File: src/rtl/instr_fetch.sv
`default_nettype none
// ============================================================================
//  Module      : instr_fetch
//  Description : Fetch stage ahead of the controller/datapath. Owns the PC,
//                requests words from instruction memory over req/ack, holds
//                the returned word until execute consumes it, then picks the
//                next PC (branch target or PC+4).
//  Revision    : 1.0 - initial release
// ============================================================================
module instr_fetch #(
  parameter logic [31:0] RESET_PC = 32'h0000_0000,
  parameter int          CNT_W    = 16
) (
  input  logic             clk,
  input  logic             reset,
  output logic             imem_req,
  output logic [31:0]      imem_addr,
  input  logic             imem_ack,
  input  logic [31:0]      imem_rdata,
  output logic [31:0]      Instr,
  output logic             instr_valid,
  input  logic             exec_ready,
  input  logic             PCSrc,
  input  logic [31:0]      Result,
  output logic [31:0]      PC,
  output logic [31:0]      PCPlus8,
  output logic             misalign,
  output logic [CNT_W-1:0] retired
);

  typedef enum logic [1:0] {
    S_IDLE  = 2'd0,
    S_FETCH = 2'd1,
    S_ISSUE = 2'd2
  } state_t;

  localparam logic [31:0] c_step4 = 32'd4;
  localparam logic [31:0] c_step8 = 32'd8;

  state_t           r_state;
  logic [31:0]      r_pc;
  logic [31:0]      r_instr;
  logic             r_req;
  logic             r_valid;
  logic             r_misalign;
  logic [CNT_W-1:0] r_retired;

  logic [31:0]      w_next_pc;
  logic             w_target_misaligned;

  // Next-PC selection: aligned branch target or sequential PC+4 (wraps mod 2^32)
  always_comb begin
    w_next_pc           = r_pc + c_step4;
    w_target_misaligned = 1'b0;
    if (PCSrc) begin
      w_next_pc           = {Result[31:2], 2'b00};
      w_target_misaligned = |Result[1:0];
    end
  end

  // Fetch FSM with registered request/valid flags and PC/counter updates
  always_ff @(posedge clk or posedge reset) begin
    if (reset) begin
      r_state    <= S_IDLE;
      r_pc       <= RESET_PC;
      r_instr    <= 32'd0;
      r_req      <= 1'b0;
      r_valid    <= 1'b0;
      r_misalign <= 1'b0;
      r_retired  <= '0;
    end else begin
      case (r_state)
        // Wait out any ack left over from a transaction cut short by reset
        S_IDLE: begin
          if (!imem_ack) begin
            r_state <= S_FETCH;
            r_req   <= 1'b1;
          end
        end
        // Request held stable at the current PC until memory acknowledges
        S_FETCH: begin
          if (imem_ack) begin
            r_instr <= imem_rdata;
            r_state <= S_ISSUE;
            r_req   <= 1'b0;
            r_valid <= 1'b1;
          end
        end
        // Word held for execute; PCSrc/Result only matter on the consume cycle
        S_ISSUE: begin
          if (exec_ready) begin
            r_pc      <= w_next_pc;
            r_retired <= r_retired + CNT_W'(1);
            if (w_target_misaligned) begin
              r_misalign <= 1'b1;
            end
            r_state <= S_FETCH;
            r_req   <= 1'b1;
            r_valid <= 1'b0;
          end
        end
        default: begin
          r_state <= S_IDLE;
          r_req   <= 1'b0;
          r_valid <= 1'b0;
        end
      endcase
    end
  end

  assign imem_req    = r_req;
  assign imem_addr   = r_pc;
  assign Instr       = r_instr;
  assign instr_valid = r_valid;
  assign PC          = r_pc;
  assign PCPlus8     = r_pc + c_step8;
  assign misalign    = r_misalign;
  assign retired     = r_retired;

endmodule
`default_nettype wire

File: config.mk
export PLATFORM = ihp-sg13g2
export DESIGN_NAME = instr_fetch
export DESIGN_NICKNAME = d
export VERILOG_FILES = /design/src/rtl/instr_fetch.sv
export SDC_FILE = /design/constraint.sdc
export NUM_CORES = 1
export LEC_CHECK = 0
export BUFFER_PORTS_ARGS = -buffer_cell sg13g2_buf_1
export CAP_MARGIN = 20
export CORE_MARGIN = 20
export CORE_UTILIZATION = 45
export DETAILED_ROUTE_END_ITERATION = 6
export GPL_TIMING_DRIVEN = 0
export PLACE_DENSITY = 0.75
export SETUP_SLACK_MARGIN = 0.05
export SYNTH_ARGS = -nofsm -noshare
export SYNTH_HDL_FRONTEND = slang
export SYNTH_SLANG_ARGS = --single-unit
File: constraint.sdc
create_clock -name clk -period 3.1 [get_ports clk]
set_clock_uncertainty 0.2 [all_clocks]
set_input_delay 0.155 -clock clk [delete_from_list [all_inputs] [get_ports clk]]
set_output_delay 0.155 -clock clk [all_outputs]
set_load 0.05 [all_outputs]
# Word level (Yosys, flattened, before mapping)
# Cells that the tools add are included.
# totals
regBits	85
out_inout_bits	147
# classes
add_sub_neg	3
eq_ne	5
muxes	13
bitwise_logic	1
n_reduce_logical	7
# op_table
op	n
$add A32 B3 Y32 const B	1
$add A32 B4 Y32 const B	1
$mux W32	1
$add A16 B1 Y16 const B	1
$reduce_and A3 Y1	3
$mux W1	6
$mux W2	3
$ne A2 B2 Y1 const B	3
$pmux W1 S3	2
$pmux W2 S3	1
$reduce_and A2 Y1	2
$eq A2 B1 Y1 const B	1
$eq A2 B2 Y1 const B	1
$logic_not A2 Y1	1
$reduce_or A2 Y1	1
$not A1 Y1	1

# Longest topological paths before layout
# Gate-level depths: netlist of the first run.
# depth
ltp_word	3
depth_mapped	8
mapped_depth_nobuf	5

# Worst setup path after synthesis of the first run
# No wires, ideal clock.
# synth_timing
path_type	flip-flop to output port
startpoint	register r_pc[4] (netlist: PC[4])
endpoint	output PCPlus8[31]
arrival_time_ps	1658
required_time_ps	2745
slack_ps	1087
stages_incl_launch_ff	9
n_path_buf	3
path_cell_list	dfrbpq_1 buf_8 and4_1 buf_8 nand4_1 buf_4 nor4_2 nand2_1 xnor2_1
# synth_via
elab_chain_len	1
# synth_lines
element	line_no	rtl
from (decl)	41	logic [31:0] r_pc;
from (signal assigned)	92	r_pc <= w_next_pc;
$add A32 B4 Y32	116	assign PCPlus8 = r_pc + c_step8;
to (decl)	26	output logic [31:0] PCPlus8,
# No other way between the ends.

# Worst setup path after layout of the first run
# layout_timing
startpoint	register r_pc[10] (netlist: PC[10])
endpoint	output PCPlus8[29]
# The elaborated chain is that of the path after synthesis.

==> results.json, run 1 <==
{
  "dr_wl_metal4_um": 1263,
  "violations": "fanout limit",
  "ys_ff_latch": 82,
  "cts_hold_buf": 66,
  "critPathCaptureType": "primary output",
  "yosysSeqAreaShare": 0.4756,
  "die_h_um": 177,
  "cp.required_ns": 2.74,
  "start_kind": "flip-flop",
  "synth_area_um2": 8446,
  "syn_inst": 502,
  "ant_nets": 0,
  "drt-vias-per-instance": 5.968,
  "grt_pass1_vias": 5013,
  "r2r_slack_ns": 1.17,
  "cap_violations": 0,
  "crit_start": "PC[10]",
  "fin_crit_ns": 2.536,
  "wl_metal2_um": 12870,
  "initial_core_util": 0.4667,
  "port_buffers": 209,
  "rr_worst_depth": 8,
  "seq_area_um2": 4017,
  "ir_worst_vdd_mv": 7.579,
  "synthTopCellsByArea": "dfrbpq_1 48%, mux2_1 6.9%, buf_1 5.1%",
  "drv_fanout": 1,
  "postSynthAreaPerCell_um2": 16.82,
  "hold_start": "PCSrc",
  "report.final.slew_viol_count": 0,
  "setup_viol": 0,
  "min_to": "PC[30]",
  "wl_metal3_um": 11900,
  "crit_fanout": 8,
  "drt-wirelength-per-cell_um": 30.82,
  "max_freq_mhz": 394.3,
  "ioPinCount": 216,
  "multi_input_area_um2": 3652,
  "dieArea_um2": 31330,
  "syn_to_final_growth_pct": 39.44,
  "diodes": 0,
  "yosys.area.top_type_share": 0.4756,
  "fin_crit_sh": 0.8180,
  "drc": 0,
  "route.vias.total": 5043,
  "synth_top_cell_by_area": "dfrbpq_1",
  "gp_congestion": 0.6008,
  "dp_hpwl_um": 19380,
  "min_delay_path_depth": 5,
  "powerDensity_nw_per_um2": 426.8,
  "worst_pin_slew_ns": 0.4346,
  "crit_chain": "and4_1 -> buf_2 -> nand4_1 -> buf_4 -> buf_1 -> nor4_1 -> xor2_1 -> buf_1",
  "cts_resized": 0,
  "wirelength_um": 26050,
  "fin_tns_setup_ns": 0,
  "clock_tree.root_cell": "buf_4",
  "gr-total-overflow": 0,
  "dr.pass1.iters": 5,
  "cts_num_sinks": 82,
  "relSlewSlack": 0.8267,
  "grt_use_total": 0.1099,
  "clock_latency_ns": 0.34,
  "postCtsSetupRepairBufs": 0,
  "outcome": "finished, violations left",
  "numCtsBuffers": 17,
  "yosysWarnings": 1,
  "hp-class": "in -> reg",
  "grt_pass1_wl_um": 38330,
  "rows": 35,
  "cpMostUsedCell": "buf_1",
  "crit_type": "reg -> out",
  "p_leak_uw": 0.4816,
  "h-tree-depth": 4,
  "antenna_found_initial": 0,
  "die_w_um": 177,
  "cts_tree": "built",
  "fillers": 894,
  "num_tap_cells": 0,
  "slowest_stage": "dfrbpq_1",
  "finalPower_uw": 5026,
  "post_route_cells_drive_above_1_share": 0.04970,
  "arrival_ns": 2.18,
  "first_iter_violations": 373,
  "nNetsFinal": 902,
  "clk_path_buf_depth": 2,
  "yosysUniqueCellTypes": 33,
  "r2r_start": "PC[10]",
  "grt_max_degree": 17,
  "rsz0062_at_grt": "no",
  "final-hold-violation-count": 0,
  "path_clk_slew_ns": 0.04,
  "timing.rr.end": "PC[29]",
  "cp_slowest_stage_delay_ns": 0.29,
  "core-area_um2": 18100
}
==> critical path: cells and delay by family (launching register included) <==
family,cells,cell delay [ns]
and+or+nand+nor,3,0.69
DFF,1,0.29
buffers and inverters,4,0.69
xor gates and xnor gates,1,0.17
==> worst max-delay path by stage <==
stage	end	depth (start not counted)
6_report	PCPlus8[29]	8
5_1_grt	PCPlus8[31]	10
4_1_cts	PCPlus8[31]	10
3_5_place_dp	PCPlus8[31]	10
3_3_place_gp	PC[18]	2
2_1_floorplan	PCPlus8[31]	8
==> per-stage QoR <==
| step | instances | hold WS [ns] | setup WS [ns] | instance area (µm²) | utilization |
|---|---|---|---|---|---|
| final | 845 | 0.06557 | 0.5641 | 11780 | 0.6507 |
| after global routing | 845 | 0.05781 | 0.4442 | 11780 | 0.6507 |
| after CTS | 845 | 0.03269 | 0.5788 | 11780 | 0.6507 |
| after floorplan | 507 | 0.02882 | 1.087 | 8482 | - |
| after global placement | 716 | 0.07206 | 0.5478 | 9999 | 0.5525 |
| after detailed placement | 748 | 0.07924 | 0.9503 | 10230 | 0.5653 |
==> logic make-up after synthesis <==
| kind of cell | share of synthesized area |
|---|---|
| AND/OR/NAND/NOR | 0.1957 |
| buffers and inverters | 0.09109 |
| flip-flops | 0.4756 |
| AO/OA/AOI/OAI | 0.09233 |
| XOR/XNOR | 0.07562 |
| multiplexers | 0.06875 |
| other | 0.0008593 |
==> layout make-up <==
cell class,count,share of cell area
sequential,82,0.3411
inverter,15,0.006933
timing repair buffer,307,0.2400
tie,6,0.003697
multi-input combinational,328,0.3101
buffer,76,0.05839
clock inverter,14,0.006470
clock buffer,17,0.03328
==> where the power goes <==
group          switching, µW  internal (µW)
combinational           1640            606
clock                    303            403
sequential               206           1860
total                   2150           2870
==> cells in the mapped netlist (all sizes together) <==
master and count:
dfrbpq 82, buf 76, o21ai 37, nand2 36
nor2 35, mux2 32, xnor2 28, nor4 18
nand3 17, nor3 17, a21oi 16, xor2 16
inv 15, a22oi 12, and2 11, a221oi 9
nand2b 8, nand4 8, or2 7, and4 6
a21o 3, and3 3, nand3b 3, or3 3
nor2b 2, or4 1, tielo 1
==> state kept, by name, summed over array words and instances (netlist names) <==
signal,flops
Instr,32
PC,30
instr_valid,1
misalign,1
r_state,2
retired,16
==> routing by layer <==
layer   up-vias  GRT usage  part of all wire
Metal1     2434          -                 -
Metal5        -          0           0.00035
Metal3      204     0.1710              0.46
Metal4        2   0.003788             0.048
Metal2     2403     0.2777              0.49
==> cells in the final DEF (no fill, tap or decap), drive strengths merged <==
cell           n
a21oi         16
a22oi         12
nand3         17
or2            7
dlygate4sd3   66
nor2          35
nand2b         8
nor4          18
inv           29
buf          334
nand4          8
xnor2         28
or3            3
dfrbpq        82
nor3          17
or4            1
nand3b         3
and2          11
o21ai         37
xor2          16
mux2          32
nand2         36
a221oi         9
and4           6
tielo          6
and3           3
a21o           3
nor2b          2
Note: power is estimated with default switching activity, not from simulation.
==> run 2: changes to the inputs <==
--- a/config.mk
+++ b/config.mk
@@ -11,7 +11,7 @@
 export CORE_UTILIZATION = 45
 export DETAILED_ROUTE_END_ITERATION = 6
 export GPL_TIMING_DRIVEN = 0
-export PLACE_DENSITY = 0.75
+export PLACE_DENSITY = 0.78
 export SETUP_SLACK_MARGIN = 0.05
 export SYNTH_ARGS = -nofsm -noshare
 export SYNTH_HDL_FRONTEND = slang
==> constraint.sdc (replaced) <==
create_clock -name clk -period 2 [get_ports clk]
set_clock_uncertainty 0.2 [all_clocks]
set_input_delay 0.1 -clock clk [delete_from_list [all_inputs] [get_ports clk]]
set_output_delay 0.1 -clock clk [all_outputs]
set_load 0.05 [all_outputs]
==> results.json, run 2 (synthesized netlist as in run 1, its figures left out) <==
{
  "dr.pass1.iters": 5,
  "path_clk_slew_ns": 0.04,
  "h-tree-depth": 4,
  "place_inst": 749,
  "clock_tree.root_cell": "buf_4",
  "relSlewSlack": 0.8265,
  "start_kind": "flip-flop",
  "antenna_found_initial": 0,
  "fin_area_um2": 12620,
  "outcome": "finished, violations left",
  "powerDensity_nw_per_um2": 641.9,
  "gp_congestion": 0.5733,
  "dp_hpwl_um": 19570,
  "diodes": 0,
  "port_buffers": 209,
  "syn_to_final_growth_pct": 49.41,
  "setup_viol": 2,
  "fillers": 831,
  "grt_pass1_wl_um": 39230,
  "core-area_um2": 18100,
  "post_route_cells_drive_above_1_share": 0.09877,
  "min_delay_path_depth": 1,
  "final_cell_mix": "318 x buf_1, 70 x dfrbpq_1, 70 x dlygate4sd3_1",
  "cap_violations": 0,
  "drc": 0,
  "crit_fanout": 7,
  "pre_cts_ws_ns": -0.05842,
  "p_sw_frac": 0.4243,
  "ant_nets": 0,
  "largest_reg_flops": 32,
  "numCtsBuffers": 17,
  "dieArea_um2": 31330,
  "place_area_um2": 10240,
  "timing.hold.ws_ns": 0.08098,
  "initial_core_util": 0.4667,
  "drt-vias-per-instance": 5.870,
  "final_util": 0.6972,
  "gr-total-overflow": 0,
  "grt_pass1_vias": 5032,
  "ir_worst_vdd_mv": 6.634,
  "combPwrFrac": 0.465,
  "fin_ws_ns": -0.01071,
  "crit_type": "reg -> out",
  "drv_fanout": 1,
  "report.final.slew_viol_count": 0,
  "rows": 35,
  "ioPinCount": 216,
  "drt-wirelength-per-cell_um": 30.63,
  "num_tap_cells": 0,
  "grt_max_degree": 17,
  "hp-class": "reg -> reg",
  "cp.required_ns": 1.70,
  "violations": "fanout limit, setup timing",
  "cts_num_sinks": 82,
  "max_freq_mhz": 497.3,
  "rsz0062_at_grt": "yes",
  "first_iter_violations": 378,
  "fin_crit_ns": 2.011,
  "worst_pin_slew_ns": 0.4351,
  "clock_latency_ns": 0.33,
  "die_w_um": 177,
  "layout_commonest_cell": "buf_1",
  "clk_path_buf_depth": 2,
  "arrival_ns": 1.71,
  "clockPowerShare": 0.136,
  "grt_use_total": 0.1124,
  "nNetsFinal": 948,
  "fin_crit_sh": 1.005,
  "cts_tree": "built",
  "final-hold-violation-count": 0,
  "wirelength_um": 27290,
  "route.vias.total": 5230,
  "critPathCaptureType": "primary output",
  "fin_cells": 891,
  "die_h_um": 177,
  "rr_worst_depth": 8,
  "internal_power_uw": 4663,
  "p_sw_uw": 3436,
  "seqPwrFrac": 0.399,
  "p_leak_uw": 0.4465
}
run 2: cell types whose count changed in the layout (fill, tap and decap cells not counted), sizes merged:
| cell | previous run | this run |
|---|---|---|
| buf | 334 | 376 |
| dlygate4sd3 | 66 | 70 |
run 2: power by group through the flow:
stage	combinational (µW)	clock, µW	sequential (µW)
2_1_floorplan	1720	0	3990
3_5_place_dp	3400	0	3210
6_report	3770	1100	3230
5_1_grt	3940	1180	3280
4_1_cts	3630	1120	3200
3_3_place_gp	3330	0	3190
run 2: cell type report:
class	count	area, µm²	share of cell area
Inverter	15	81.65	0.006470
Buffer	74	704.0	0.05579
Clock inverter	14	76.20	0.006039
Multi-Input combinational cell	328	3718	0.2946
Clock buffer	17	391.9	0.03106
Tie cell	6	43.55	0.003451
Timing Repair Buffer	355	3565	0.2825
Sequential cell	82	4039	0.3201
run 2: through the flow:
stage | power (µW) | TNS [ns]
floorplan | 5709 | 0
global placement | 6523 | -37.13
detailed placement | 6606 | -0.1181
CTS | 7952 | -0.02299
global route | 8399 | -0.5887
finish | 8100 | -0.02067
run 2: metal layers:
layer,wire [µm],up-vias,track usage
Metal5,0,-,0
Metal4,1668,0,0.003934
Metal3,10990,267,0.1558
Metal2,14630,2444,0.3092
Metal1,-,2519,-
run 2: critical path, stage by stage, from the launching register on:
cell,delay (ns)
dfrbpq_2,0.24
and4_1,0.20
buf_8,0.09
nand4_1,0.15
buf_4,0.14
buf_16,0.08
nor4_2,0.13
nand2_1,0.09
xnor2_1,0.13
buf_8,0.12
run 2: worst paths after layout:
check | startpoint | to | slack [ns]
setup / recovery | PC[11] | PCPlus8[31] | -0.01
hold / removal | misalign | misalign | 0.08
setup reg to reg | r_state[0] | PC[19] | 0.16
hold reg to reg | misalign | misalign | 0.08
max in group asynchronous | reset | Instr[11] | 0.66
min in group asynchronous | reset | Instr[9] | 0.36
run 2: repair_timing:
item / CTS / global route
setup endpoints to repair: 20 / 20
setup buffers: 26 / 17
endpoints found under the hold margin: 68 / 0
resized for setup: 54 / 34
pin swaps: 15 / 17
hold buffers: 70 / 0
